--- src/rtl/dmem_pkg.sv ---
// dmem_pkg: types and constants shared by the data-memory access controller.
//   dmem_state_t  : controller state (idle / busy on the cache / halted)
//   dmem_op_t     : kind of operation captured from EX/MEM
//   WORD_ADDR_LSB : lowest address bit that selects a word (byte offset below it)
package dmem_pkg;

    localparam int unsigned WORD_ADDR_LSB = 2;

    typedef enum logic [1:0] {
        StIdle,
        StBusy,
        StHalted
    } dmem_state_t;

    typedef enum logic [2:0] {
        OpNone,
        OpLoad,
        OpStore,
        OpLl,
        OpSc
    } dmem_op_t;

endpackage

--- src/rtl/dmem_access_link_reg.sv ---
// link_reg: LL/SC reservation register, built only when DMEM_LLSC_EN is defined.
// Ports:
//   clk_i, rst_ni  : clock, asynchronous active-low reset (clears the link)
//   set_i          : LL completed; reserve op_word_i
//   clr_i          : store/SC completed to op_word_i; drops a matching reservation
//   op_word_i      : word address of the completing cache access
//   snoop_i        : coherence invalidate for snoop_word_i
//   chk_word_i     : word address of an SC being offered
//   match_o        : reservation is valid and covers chk_word_i
`ifdef DMEM_LLSC_EN
module link_reg
    import dmem_pkg::*;
#(
    parameter int unsigned WordW = 30
) (
    input  logic             clk_i,
    input  logic             rst_ni,
    input  logic             set_i,
    input  logic             clr_i,
    input  logic [WordW-1:0] op_word_i,
    input  logic             snoop_i,
    input  logic [WordW-1:0] snoop_word_i,
    input  logic [WordW-1:0] chk_word_i,
    output logic             match_o
);

    logic             valid_q, valid_d;
    logic [WordW-1:0] addr_q, addr_d;

    always_comb begin
        valid_d = valid_q;
        addr_d  = addr_q;
        if (set_i) begin
            valid_d = 1'b1;
            addr_d  = op_word_i;
        end else if (clr_i && valid_q && (op_word_i == addr_q)) begin
            valid_d = 1'b0;
        end
        // Compared against the next address so a snoop racing an LL completion
        // to the same word leaves the link invalid.
        if (snoop_i && (snoop_word_i == addr_d)) begin
            valid_d = 1'b0;
        end
    end

    always_ff @(posedge clk_i or negedge rst_ni) begin
        if (!rst_ni) begin
            valid_q <= 1'b0;
            addr_q  <= '0;
        end else begin
            valid_q <= valid_d;
            addr_q  <= addr_d;
        end
    end

    assign match_o = valid_q && (chk_word_i == addr_q);

endmodule
`endif

--- src/rtl/dmem_access.sv ---
// dmem_access: data-memory access controller between the EX/MEM and MEM/WB latches.
// Accepts one op per in_valid/in_ready handshake, runs word reads/writes on the
// data-cache port until dhit, then pulses mem_en with the load result on dload.
// Owns the halt latch and, with DMEM_LLSC_EN defined, the LL/SC link register.
// Ports:
//   CLK, nRST                  : clock, asynchronous active-low reset
//   in_valid / in_ready        : operation handshake from EX/MEM
//   in_ren, in_wen, in_ll,
//   in_sc, in_halt, in_addr,
//   in_wdata                   : operation fields, sampled on handshake
//   flush                      : squash current and pending result
//   dmemREN, dmemWEN, dmemaddr,
//   dmemstore, dhit, dmemload  : data-cache port
//   snoop_inv, snoop_addr      : coherence invalidate (LL/SC builds only)
//   mem_en, dload, halt_o      : MEM/WB outputs
// Build option: DMEM_LLSC_EN enables LL/SC; otherwise LL is a load, SC a store.
module dmem_access #(
    parameter int unsigned ADDR_W = 32,
    parameter int unsigned DATA_W = 32
) (
    input  logic              CLK,
    input  logic              nRST,
    input  logic              in_valid,
    output logic              in_ready,
    input  logic              in_ren,
    input  logic              in_wen,
    input  logic              in_ll,
    input  logic              in_sc,
    input  logic              in_halt,
    input  logic [ADDR_W-1:0] in_addr,
    input  logic [DATA_W-1:0] in_wdata,
    input  logic              flush,
    output logic              dmemREN,
    output logic              dmemWEN,
    output logic [ADDR_W-1:0] dmemaddr,
    output logic [DATA_W-1:0] dmemstore,
    input  logic              dhit,
    input  logic [DATA_W-1:0] dmemload,
    input  logic              snoop_inv,
    input  logic [ADDR_W-1:0] snoop_addr,
    output logic              mem_en,
    output logic [DATA_W-1:0] dload,
    output logic              halt_o
);
    import dmem_pkg::*;

    localparam int unsigned WordW = ADDR_W - WORD_ADDR_LSB;

    dmem_state_t       state_q, state_d;
    dmem_op_t          op_q, op_d;
    logic [WordW-1:0]  waddr_q, waddr_d;
    logic [DATA_W-1:0] store_q, store_d;
    logic              ren_q, ren_d;
    logic              wen_q, wen_d;
    logic              squash_q, squash_d;
    logic              mem_en_q, mem_en_d;
    logic [DATA_W-1:0] dload_q, dload_d;
    logic              halt_q, halt_d;

    dmem_op_t          in_op;
    logic              sc_fail;
    logic              squash_now;
    logic              busy_done;

    assign squash_now = squash_q || flush;
    assign busy_done  = (state_q == StBusy) && dhit;

    // Decode the offered op; LL/SC qualifiers only matter in LL/SC builds.
    always_comb begin
        in_op = OpNone;
        if (in_ren) begin
            in_op = OpLoad;
`ifdef DMEM_LLSC_EN
            if (in_ll) in_op = OpLl;
`endif
        end else if (in_wen) begin
            in_op = OpStore;
`ifdef DMEM_LLSC_EN
            if (in_sc) in_op = OpSc;
`endif
        end
    end

`ifdef DMEM_LLSC_EN
    logic link_set, link_clr, link_match;

    // A squashed LL does not reserve; a squashed store/SC still wrote memory.
    assign link_set = busy_done && (op_q == OpLl) && !squash_now;
    assign link_clr = busy_done && ((op_q == OpStore) || (op_q == OpSc));
    assign sc_fail  = (in_op == OpSc) && !link_match;

    link_reg #(
        .WordW (WordW)
    ) u_link_reg (
        .clk_i        (CLK),
        .rst_ni       (nRST),
        .set_i        (link_set),
        .clr_i        (link_clr),
        .op_word_i    (waddr_q),
        .snoop_i      (snoop_inv),
        .snoop_word_i (snoop_addr[ADDR_W-1:WORD_ADDR_LSB]),
        .chk_word_i   (in_addr[ADDR_W-1:WORD_ADDR_LSB]),
        .match_o      (link_match)
    );

    logic unused_bits;
    assign unused_bits = ^{in_addr[WORD_ADDR_LSB-1:0], snoop_addr[WORD_ADDR_LSB-1:0]};
`else
    assign sc_fail = 1'b0;

    logic unused_bits;
    assign unused_bits = ^{in_ll, in_sc, snoop_inv, snoop_addr, in_addr[WORD_ADDR_LSB-1:0]};
`endif

    always_comb begin
        state_d  = state_q;
        op_d     = op_q;
        waddr_d  = waddr_q;
        store_d  = store_q;
        ren_d    = ren_q;
        wen_d    = wen_q;
        squash_d = squash_q;
        mem_en_d = 1'b0;
        dload_d  = dload_q;
        halt_d   = halt_q;

        case (state_q)
            StIdle: begin
                // A flushed offer is dropped outright, including a halt.
                if (in_valid && !flush) begin
                    if (in_halt) begin
                        mem_en_d = 1'b1;
                        halt_d   = 1'b1;
                        state_d  = StHalted;
                    end else if ((in_op == OpNone) || sc_fail) begin
                        dload_d  = '0;
                        mem_en_d = 1'b1;
                    end else begin
                        op_d     = in_op;
                        waddr_d  = in_addr[ADDR_W-1:WORD_ADDR_LSB];
                        store_d  = in_wdata;
                        ren_d    = (in_op == OpLoad) || (in_op == OpLl);
                        wen_d    = (in_op == OpStore) || (in_op == OpSc);
                        squash_d = 1'b0;
                        state_d  = StBusy;
                    end
                end
            end
            StBusy: begin
                // The cache access cannot be abandoned; flush only hides the result.
                if (flush) squash_d = 1'b1;
                if (dhit) begin
                    state_d  = StIdle;
                    ren_d    = 1'b0;
                    wen_d    = 1'b0;
                    squash_d = 1'b0;
                    if (!squash_now) begin
                        mem_en_d = 1'b1;
                        case (op_q)
                            OpLoad, OpLl: dload_d = dmemload;
                            OpSc:         dload_d = {{(DATA_W-1){1'b0}}, 1'b1};
                            default:      ;
                        endcase
                    end
                end
            end
            StHalted: ;
            default: state_d = StIdle;
        endcase
    end

    always_ff @(posedge CLK or negedge nRST) begin
        if (!nRST) begin
            state_q  <= StIdle;
            op_q     <= OpNone;
            waddr_q  <= '0;
            store_q  <= '0;
            ren_q    <= 1'b0;
            wen_q    <= 1'b0;
            squash_q <= 1'b0;
            mem_en_q <= 1'b0;
            dload_q  <= '0;
            halt_q   <= 1'b0;
        end else begin
            state_q  <= state_d;
            op_q     <= op_d;
            waddr_q  <= waddr_d;
            store_q  <= store_d;
            ren_q    <= ren_d;
            wen_q    <= wen_d;
            squash_q <= squash_d;
            mem_en_q <= mem_en_d;
            dload_q  <= dload_d;
            halt_q   <= halt_d;
        end
    end

    assign in_ready  = (state_q == StIdle);
    assign dmemREN   = ren_q;
    assign dmemWEN   = wen_q;
    assign dmemaddr  = {waddr_q, {WORD_ADDR_LSB{1'b0}}};
    assign dmemstore = store_q;
    assign mem_en    = mem_en_q;
    assign dload     = dload_q;
    assign halt_o    = halt_q;

endmodule

--- config.mk ---
export PLATFORM = ihp-sg13g2
export DESIGN_NAME = dmem_access
export DESIGN_NICKNAME = d
export VERILOG_FILES = /design/src/rtl/dmem_pkg.sv /design/src/rtl/dmem_access_link_reg.sv /design/src/rtl/dmem_access.sv
export SDC_FILE = /design/constraint.sdc
export NUM_CORES = 1
export LEC_CHECK = 0
export BUFFER_PORTS_ARGS = -buffer_cell sg13g2_buf_2
export CAP_MARGIN = 10
export CELL_PAD_IN_SITES_DETAIL_PLACEMENT = 1
export CELL_PAD_IN_SITES_GLOBAL_PLACEMENT = 2
export CORE_AREA = 20 20 180 183
export CTS_CLUSTER_DIAMETER = 50
export DETAILED_ROUTE_END_ITERATION = 8
export DIE_AREA = 0 0 200 203
export HOLD_SLACK_MARGIN = 0.06
export PLACE_DENSITY_LB_ADDON = 0.1
export SYNTH_ARGS = -nofsm -noshare
export SYNTH_HDL_FRONTEND = slang
export SYNTH_HIERARCHICAL = 1
export SYNTH_SLANG_ARGS = --single-unit
--- constraint.sdc ---
create_clock -name CLK -period 3.7 [get_ports CLK]
set_input_delay 1.11 -clock CLK [delete_from_list [all_inputs] [get_ports CLK]]
set_output_delay 1.11 -clock CLK [all_outputs]
set_load 0.05 [all_outputs]
; Word level (Yosys, flattened, before mapping)
; Index checks and enable logic that the tools add are counted.
[word_totals]
regBits = 104
output_inout_bits = 101
[classes]
bitwise_logic = 3
muxes = 35
reduce_logical = 15
eq_ne = 18
[op_table]
columns = op, count
row1 = $mux 32, 5
row2 = $pmux 32 s2, 2
row3 = $mux 1, 17
row4 = $mux 2, 5
row5 = $reduce_and 5->1, 2
row6 = $eq 3x2->1 const B, 3
row7 = $ne 2x2->1 const B, 4
row8 = $pmux 1 s2, 4
row9 = $reduce_and 4->1, 2
row10 = $reduce_and 7->1, 1
row11 = $eq 3x1->1 const B, 2
row12 = $eq 3x3->1 const B, 2
row13 = $ne 3x3->1 const B, 2
row14 = $pmux 2 s3, 1
row15 = $ne 2x1->1 const B, 2
row16 = $logic_not 3->1, 1
row17 = $logic_or 1x1->1, 3
row18 = $mux 3, 1
row19 = $ne 3x1->1 const B, 1
row20 = $not 1->1, 3
row21 = $reduce_and 3->1, 1
row22 = $eq 2x1->1 const B, 1
row23 = $eq 2x2->1 const B, 1
row24 = $logic_not 2->1, 1
row25 = other kinds (4), 4

; Depth between registers and ports, before layout
; Gate-level depths: netlist (run 1).
[logic_depth]
depth_word = 8
ltp_mapped = 7
mapped_depth_nobuf = 5

; Worst setup path after synthesis (run 1)
; No wires, ideal clock.
[synth_path]
kind = input to register
start = in flush
end = reg waddr_q[10]
stages = 5
setup_time_ps = 123
required_ps = 3577
arrival_time_ps = 1866
slack_ps = 1711
path_buffers = 2
path_cell_list = nand2b_1 nor4_2 buf_2 buf_2 mux2_1
[synth_between]
elab_chain_cells = 3
[synth_rtl]
columns = item, line
row1 = start: declaration, dmem_access.sv:32  ; input logic flush,
row2 = $logic_not 1->1, dmem_access.sv:130  ; if (in_valid && !flush) begin
row3 = $logic_and 1x1->1, dmem_access.sv:130
row4 = $reduce_and 4->1 (no line), n/a
row5 = end signal: assignment, dmem_access.sv:187  ; waddr_q <= waddr_d;
row6 = end: declaration, dmem_access.sv:51  ; logic [WordW-1:0] waddr_q, waddr_d;
; No other way between the ends.
; A chain may end at the register's enable or synchronous reset.

; Worst setup path after layout (run 1)
[layout_path]
start = in flush
end = reg store_q[3], in the netlist dmemstore[3]
[layout_between]
elab_chain_cells = 3
[layout_rtl]
columns = item, line
row1 = $logic_not 1->1, dmem_access.sv:130
row2 = $logic_and 1x1->1, dmem_access.sv:130
row3 = $reduce_and 4->1 (no line), n/a
row4 = end signal: assignment, dmem_access.sv:188  ; store_q <= store_d;
row5 = end: declaration, dmem_access.sv:52  ; logic [DATA_W-1:0] store_q, store_d;
; No other way between the ends.

==> flow_summary.ini, run 1 <==
[global_routing]
grt_first_pass_wirelength_um = 25800
grtUsageTotal_pct = 5.90
antenna_found_initial = 0
grt_max_degree = 17
gr-total-overflow = 0
grt_pass1_vias = 3363

[drt]
vias = 2800
avgRoutedWirePerCell_um = 34.1
drc = 0
drt_iter0_drc = 67
first_pass_iters = 4
wirelength_um = 18100
ant_nets = 0
vias_per_cell = 5.28

[worst_setup_path]
worstSetupPathType = in -> reg
cp-end-kind = flop
cpMostUsedCell = buf_1
worstRegToRegCells = 5
crit_arrival_ns = 2.54
regToRegStartpoint = state_q[0]
slowest_stage = nor4_2
critPathLaunchType = primary input
worstPathRequired_ns = 3.88
path_max_fanout = 8
worstPathCellList = buf_2 -> nand2b_1 -> nor4_2 -> buf_1 -> buf_1 -> buf_1 -> mux2_1
max_stage_delay_ns = 0.38
rr_endpoint = dload[1]
r2r_slack_ns = 1.96

[clocking]
cts_htree_levels = 4
cts_buffers = 17
clock_latency_ns = 0.30
cts_tree = built
clk_path_buf_depth = 2
clk_pin_slew_ns = 0.03
clock-root-buffer = buf_8
cts_resized = 0
cts_setup_buffers = 0
hold_buffers = 0
cts.sinks = 102

[placed_design]
dp_hpwl_um = 14700
gp_congestion = 0.571
port_buffers = 200
dp_slack_ns = 0.988

[die]
die_w_um = 200
core_area_um2 = 25400
die-area_um2 = 40600
initial_core_util_pct = 29.6
dieHeight_um = 203
rows = 42
io_pins = 240
tap_cells = 0

[run_status]
outcome = finished with violations
violations = fanout limit

[power_and_ir_drop]
internal_power_mw = 3.01
power.leakage_nw = 980
pwr-share-clk_pct = 23.4
irDropWorstVdd_v = 0.00430
swShare_pct = 28.7
seq_power_share_pct = 49.3
comb_power_share_pct = 27.3
p_sw_mw = 1.21
power_density_nw_per_um2 = 414

[final_layout]
antenna_cells = 0
layout-drive-gt1-share_pct = 41.3
area_delta_synth_final_pct = 35.7
nNetsFinal = 661

[worst_hold_path]
holdPathEnd = halt_o
hp-class = reg -> reg
hold-path-cell-count = 2
hold_start = halt_o

[synthesis]
syn_area_um2 = 7520
synthTopCellsByArea = dfrbpq_1 66%, mux2_1 23%, and2_1 3.9%, buf_8 0.94%, o21ai_1 0.84%
synth_seq_cells = 102
synth_common_cells = 102 x dfrbpq_1, 94 x mux2_1, 32 x and2_1
ys_warn_count = 3
syn_avg_cell_area_um2 = 26.5
yosysMostFrequentCell = dfrbpq_1
ys_types = 20
synth_top_area_share_pct = 66.5
ys.flop_type = dfrbpq_1
netlist_instances = 284
yosysTopAreaCell = dfrbpq_1
synth-seq-area-share_pct = 66.5

[timing]
rsz0062_at_grt = no
finClkSkew_ns = 0.00282
slew_headroom_pct = 82.9
finalCritPeriodShare_pct = 63.6
min_period_ns = 2.35
tns_ns = 0
clock.fmax_mhz = 425
drv_fanout = 1
hold_viol = 0
worstMarginPinSlew_ns = 0.428
setup_ws_ns = 1.35
maxSlewViolCount = 0
finalSetupViolations = 0

[flow_run]
max-cap-violations = 0
==> registers in the layout, summed over array words and instances (netlist names), 2 cells and up <==
register   cells
dload         32
dmemstore     32
state_q        2
waddr_q       30
==> power groups by stage <==
stage,logic (mW),registers [mW],clock network (mW)
2_1_floorplan,0.215,2.64,0
3_3_place_gp,1.17,2.10,0
3_5_place_dp,1.17,2.10,0
4_1_cts,1.17,2.09,1.01
5_1_grt,1.21,2.11,1.05
6_report,1.15,2.08,0.988
==> worst max-delay path, delay by kind of cell <==
kind / cells / cell delay, ns
muxes: 1 / 0.21
and+or+nand+nor: 2 / 0.50
buffers and inverters: 4 / 0.70
==> how the worst max path moves through the flow <==
stage / cells after the start / startpoint / to
after global placement: 7 / flush / dmemstore[3]
after CTS: 7 / flush / dmemstore[3]
final: 7 / flush / dmemstore[3]
after global routing: 7 / flush / dmemstore[0]
after floorplan: 5 / flush / waddr_q[10]
after detailed placement: 7 / flush / dmemstore[3]
==> cell usage in the layout (no fill, tap or decap), drive strengths merged <==
master	instances
nor4	1
inv	15
or2	1
a21o	1
nand2	5
nand2b	3
and2	32
nor2	7
tielo	2
buf	252
nand3	1
nor2b	3
mux2	94
a21oi	3
nand4	1
dfrbpq	102
o21ai	7
==> kinds of logic (layout without fill, tap and decap cells) <==
logic type,Yosys count,after routing,share of synthesized area [%]
AOI/OAI and AO/OA,11,11,1.38
buffers and inverters,22,267,2.94
DFF,102,102,66.5
muxes,94,94,22.7
other,1,2,0.0965
and+or+nand+nor,54,54,6.42
==> stage by stage <==
step                      power (mW)  utilization, %  hold WS [ns]  std cells  instance area [µm²]
final                           4.22            40.2         0.284        530                10200
after global placement          3.27            37.0         0.273        503                 9400
after global routing            4.37            40.2         0.309        530                10200
after detailed placement        3.27            37.0         0.280        503                 9400
after floorplan                 2.86               -         0.271        285                 7520
after CTS                       4.27            40.2         0.290        530                10200
==> routing by layer <==
| metal | up-vias | track usage [%] | share of wire, % | wire, µm |
|---|---|---|---|---|
| Metal5 | - | 0 | 0 | 0 |
| Metal4 | 0 | 0 | 0 | 0 |
| Metal3 | 0 | 9.70 | 46 | 8330 |
| Metal2 | 1266 | 14.3 | 54 | 9770 |
| Metal1 | 1534 | - | - | - |
==> layout make-up <==
cell class,count,area [µm²]
multi-input combinational,159,2290
tie,2,14.5
sequential,102,5000
inverter,5,27.2
clock buffer,17,749
fill,1701,15200
clock inverter,10,54.4
timing repair buffer,235,2070
Power figures use the tool's default switching activity.
==> inputs of run 2 (changes only) <==
--- a/config.mk
+++ b/config.mk
@@ -9,10 +9,10 @@
 export CAP_MARGIN = 10
 export CELL_PAD_IN_SITES_DETAIL_PLACEMENT = 1
 export CELL_PAD_IN_SITES_GLOBAL_PLACEMENT = 2
-export CORE_AREA = 20 20 180 183
+export CORE_AREA = 20 20 185 188
 export CTS_CLUSTER_DIAMETER = 50
 export DETAILED_ROUTE_END_ITERATION = 8
-export DIE_AREA = 0 0 200 203
+export DIE_AREA = 0 0 205 208
 export HOLD_SLACK_MARGIN = 0.06
 export PLACE_DENSITY_LB_ADDON = 0.1
 export SYNTH_ARGS = -nofsm -noshare
==> constraint.sdc (replaced) <==
create_clock -name CLK -period 2 [get_ports CLK]
set_input_delay 0.6 -clock CLK [delete_from_list [all_inputs] [get_ports CLK]]
set_output_delay 0.6 -clock CLK [all_outputs]
set_load 0.05 [all_outputs]
==> run 2 against run 1 <==
  * The run still ends with fanout limit unresolved
  * Count of clock-buffer cells in the layout stayed put
  * Combinational power is 85% higher
  * Final cell count is 1.1% higher
  * Largest cell class unchanged
  * Routed wire length is 1.7% higher
  * Critical path type is now reg -> reg
  * Via count is 1.5% higher
  * Largest power group unchanged
  * Clock skew hardly changed
==> flow_summary.ini, run 2 (synthesized netlist as in run 1, its figures left out) <==
[run_status]
outcome = finished with violations
violations = fanout limit

[timing]
drv_fanout = 1
setup_ws_ns = 0.502
slew_headroom_pct = 89.3
whs_ns = 0.288
finClkSkew_ns = 0.00281
tns_ns = 0
finalCritPeriodShare_pct = 74.9
hold_viol = 0
clock.fmax_mhz = 668
finalSetupViolations = 0
worstMarginPinSlew_ns = 0.270
min_period_ns = 1.50
maxSlewViolCount = 0
rsz0062_at_grt = no

[placed_design]
gp_congestion = 0.574
port_buffers = 200
dp_slack_ns = 0.222
dp_hpwl_um = 15200

[final_layout]
nNetsFinal = 667
layout-drive-gt1-share_pct = 42.4
area_delta_synth_final_pct = 36.7
final_cell_mix = 208 x buf_2, 102 x dfrbpq_1, 94 x mux2_1
antenna_cells = 0
final_common_cell = buf_2

[die]
tap_cells = 0
die_w_um = 205
rows = 43
io_pins = 240
dieHeight_um = 208
core_area_um2 = 26800
initial_core_util_pct = 28.1
die-area_um2 = 42600

[drt]
vias = 2843
wirelength_um = 18400
drc = 0
ant_nets = 0
first_pass_iters = 4
vias_per_cell = 5.30
avgRoutedWirePerCell_um = 34.3
drt_iter0_drc = 70

[worst_setup_path]
worstSetupPathType = reg -> reg
path_max_fanout = 8
rr_endpoint = dload[24]
worstPathRequired_ns = 2.18
max_stage_delay_ns = 0.28
regToRegStartpoint = state_q[0]
worstRegToRegCells = 6
path_buf_inv = 2
r2r_slack_ns = 0.50
cp-end-kind = flop
critical-path-top-delay-family = simple AND/OR/NAND/NOR gates
critPathLaunchType = flop
crit_arrival_ns = 1.68
worstPathCellList = nor2b_1 -> nand3_1 -> o21ai_1 -> buf_1 -> buf_2 -> mux2_1
slowest_stage = nor2b_1

[clocking]
clock_latency_ns = 0.30
cts_tree = built
hold_buffers = 0
cts_htree_levels = 4
cts_resized = 0
clk_pin_slew_ns = 0.03
clk_path_buf_depth = 2
clock-root-buffer = buf_8
cts_setup_buffers = 0
cts_buffers = 17
cts.sinks = 102

[global_routing]
grtUsageTotal_pct = 5.76
antenna_found_initial = 0
gr-total-overflow = 0
grt_pass1_vias = 3460
grt_first_pass_wirelength_um = 26400
grt_max_degree = 17

[worst_hold_path]
hp-class = reg -> reg
hold-path-cell-count = 2
holdPathEnd = halt_o
hold_start = halt_o

[power_and_ir_drop]
finalPower_mw = 7.81
power_density_nw_per_um2 = 760
power.leakage_nw = 1070
irDropWorstVdd_v = 0.00370

[flow_run]
max-cap-violations = 0
-- run 2: cell types whose count changed in the layout (fill, tap and decap cells not counted) --
cell / delta
buf_1: -2
buf_2: +7
buf_8: +1
-- run 2: per-stage QoR --
step	cell area, µm²	util, %	std cells
CTS	10300	38.4	536
floorplan	7520	-	285
detailed placement	9470	35.4	509
global placement	9470	35.4	509
finish	10300	38.4	536
global route	10300	38.4	536
-- run 2: how the worst max path moves through the flow --
stage	endpoint	start	depth (start not counted)
after floorplan	waddr_q[10]	flush	5
after global placement	dload[8]	in_ren	7
after detailed placement	dload[24]	in_valid	7
after CTS	dload[24]	state_q[0]	6
after global routing	dload[24]	state_q[0]	6
final	dload[24]	state_q[0]	6
-- run 2: layout make-up --
type / instances / area (µm²)
Clock buffer: 17 / 749
Clock inverter: 10 / 54.4
Fill cell: 1754 / 16500
Inverter: 5 / 27.2
Multi-Input combinational cell: 159 / 2290
Sequential cell: 102 / 5000
Tie cell: 2 / 14.5
Timing Repair Buffer: 241 / 2140
-- run 2: routing by layer --
metal	GRT usage (%)	up-vias	wire length, µm
Metal3	9.96	4	8820
Metal5	0	-	0
Metal2	13.5	1286	9550
Metal1	-	1553	-
Metal4	0	0	25
-- run 2: worst register-to-register path: cells and delay by family (launching register included) --
kind	cells	stage delay [ns]
flops	1	0.22
mux	1	0.19
simple gates	2	0.45
compound gates	1	0.16
buf+inv	2	0.37
-- run 2: report_power, final --
part / total (mW) / switching (mW) / internal, mW
Combinational: 2.13 / 1.42 / 0.710
Clock: 1.82 / 0.608 / 1.21
Sequential: 3.85 / 0.206 / 3.65
==> inputs of run 3 (changes only) <==
--- a/config.mk
+++ b/config.mk
@@ -9,10 +9,10 @@
 export CAP_MARGIN = 10
 export CELL_PAD_IN_SITES_DETAIL_PLACEMENT = 1
 export CELL_PAD_IN_SITES_GLOBAL_PLACEMENT = 2
-export CORE_AREA = 20 20 185 188
+export CORE_AREA = 20 20 180 183
 export CTS_CLUSTER_DIAMETER = 50
 export DETAILED_ROUTE_END_ITERATION = 8
-export DIE_AREA = 0 0 205 208
+export DIE_AREA = 0 0 200 203
 export HOLD_SLACK_MARGIN = 0.06
 export PLACE_DENSITY_LB_ADDON = 0.1
 export SYNTH_ARGS = -nofsm -noshare
==> constraint.sdc (replaced) <==
create_clock -name CLK -period 1.57 [get_ports CLK]
set_input_delay 0.471 -clock CLK [delete_from_list [all_inputs] [get_ports CLK]]
set_output_delay 0.471 -clock CLK [all_outputs]
set_load 0.05 [all_outputs]
==> run 3 against run 2 <==
  * The run still ends with fanout limit unresolved
  * Final cell count increased by 0.19%
  * Flip-flop and latch count unchanged
  * First-iteration DRC count increased by 8.6%
  * Register-to-register slack got worse by 0.22 ns
  * Count of clock-buffer cells in the layout unchanged
  * Sequential power increased by 28%
  * Critical path depth decreased by 3
  * Clock power increased by 27%
  * Hold slack improved by 0.0020 ns
  * Global-route usage increased by 0.16 points
  * Critical endpoint is now in_ready
==> flow_summary.ini, run 3 (synthesized netlist as in run 1, its figures left out) <==
[drt]
drc = 0
metal3_length_um = 8350
ant_nets = 0
vias_per_cell = 5.31
avgRoutedWirePerCell_um = 33.4
wirelength_um = 17900
metal2_length_um = 9570
first_pass_iters = 4
drt_iter0_drc = 76
highest-signal-layer = Metal4
dr_wl_metal4_um = 18
vias = 2850

[run_status]
violations = fanout limit
outcome = finished with violations

[power_and_ir_drop]
power.leakage_nw = 977
pwr-share-clk_pct = 23.2
comb_power_share_pct = 27.4
p_sw_mw = 2.86
power_density_nw_per_um2 = 960
internal_power_mw = 7.11
irDropWorstVdd_v = 0.00975
finalPower_mw = 9.97
swShare_pct = 28.7
seq_power_share_pct = 49.3

[clocking]
cts_resized = 0
cts_tree = built
hold_buffers = 0
cts_htree_levels = 4
clock-root-buffer = buf_8
clk_path_buf_depth = 2
cts_setup_buffers = 0
cts.sinks = 102
cts_buffers = 17
clk_pin_slew_ns = 0.03
clock_latency_ns = 0.30

[die]
die-area_um2 = 40600
io_pins = 240
core_area_um2 = 25400
tap_cells = 0
rows = 42
dieHeight_um = 203
initial_core_util_pct = 29.6
die_w_um = 200

[final_layout]
area_delta_synth_final_pct = 38.2
final_common_cell = buf_2
multi_input_area_um2 = 2290
nFillCells = 1663
final_cell_mix = 209 x buf_2, 102 x dfrbpq_1, 94 x mux2_1
ff_latch_area_um2 = 5000
final_cells = 537
layout-drive-gt1-share_pct = 43.8
nNetsFinal = 668
antenna_cells = 0

[global_routing]
grt_max_degree = 17
grt_pass1_vias = 3447
grtUsageTotal_pct = 5.93
gr-total-overflow = 0
antenna_found_initial = 0
grt_first_pass_wirelength_um = 26000

[worst_hold_path]
hold-path-cell-count = 2
hold_start = halt_o
holdPathEnd = halt_o
hp-class = reg -> reg

[placed_design]
place_inst = 510
port_buffers = 200
gp_congestion = 0.566
dp_hpwl_um = 14900

[worst_setup_path]
r2r_slack_ns = 0.28
crit_arrival_ns = 0.88
worstSetupPathType = reg -> out
rr_endpoint = dmemstore[5]
regToRegStartpoint = state_q[1]
worstPathRequired_ns = 1.10
path_max_fanout = 6
cp-end-kind = output port
worstRegToRegCells = 5
critPathLaunchType = flop

[timing]
worstMarginPinSlew_ns = 0.230
finalSetupViolations = 0
slew_headroom_pct = 90.8
hold_viol = 0
finClkSkew_ns = 0.00614
finalCritPeriodShare_pct = 86.2
maxSlewViolCount = 0
drv_fanout = 1
clock.fmax_mhz = 739
rsz0062_at_grt = no
min_period_ns = 1.35

[flow_run]
max-cap-violations = 0
run 3: cell count changes in the layout (fill, tap and decap cells not counted), sizes merged:
cell	delta
buf	+1
run 3: power groups by stage:
stage / Combinational (mW) / Sequential [mW] / Clock [mW]
after floorplan: 0.507 / 6.23 / 0
after global placement: 2.77 / 4.95 / 0
after detailed placement: 2.77 / 4.96 / 0
after CTS: 2.78 / 4.93 / 2.37
after global routing: 2.88 / 4.99 / 2.47
final: 2.74 / 4.92 / 2.32
run 3: layout make-up:
type / instances / area share, %
inverter: 5 / 0.262
tie: 2 / 0.140
clock buffer: 17 / 7.21
sequential: 102 / 48.1
multi-input combinational: 159 / 22.1
timing repair buffer: 242 / 21.7
clock inverter: 10 / 0.524
run 3: critical path: stages (launching register included):
cell and delay (ns):
dfrbpq_1 0.22, or2_1 0.14, inv_1 0.07, buf_2 0.16
run 3: worst max path at each step:
stage	start	endpoint	cells after the start	slack (ns)
after floorplan	flush	waddr_q[10]	5	0.22
final	state_q[1]	in_ready	3	0.22
after global routing	state_q[1]	in_ready	3	0.13
after global placement	flush	dmemstore[0]	6	-0.02
after detailed placement	flush	dmemstore[0]	6	-0.05
after CTS	state_q[1]	in_ready	3	0.19
run 3: per-stage QoR:
step           setup TNS [ns]  setup slack (ns)  utilization, %  hold slack [ns]  cell area (µm²)
2_1_floorplan               0             0.220               -            0.271             7520
3_3_place_gp           -0.188           -0.0246            37.8            0.277             9590
3_5_place_dp           -0.365           -0.0494            37.8            0.291             9590
4_1_cts                     0             0.187            40.9            0.300            10400
5_1_grt                     0             0.130            40.9            0.322            10400
6_report                    0             0.217            40.9            0.290            10400
run 3: routing by layer:
| layer | GRT usage (%) | up-vias |
|---|---|---|
| Metal1 | - | 1550 |
| Metal2 | 14.3 | 1294 |
| Metal3 | 9.85 | 6 |
| Metal4 | 0 | 0 |
| Metal5 | 0 | - |
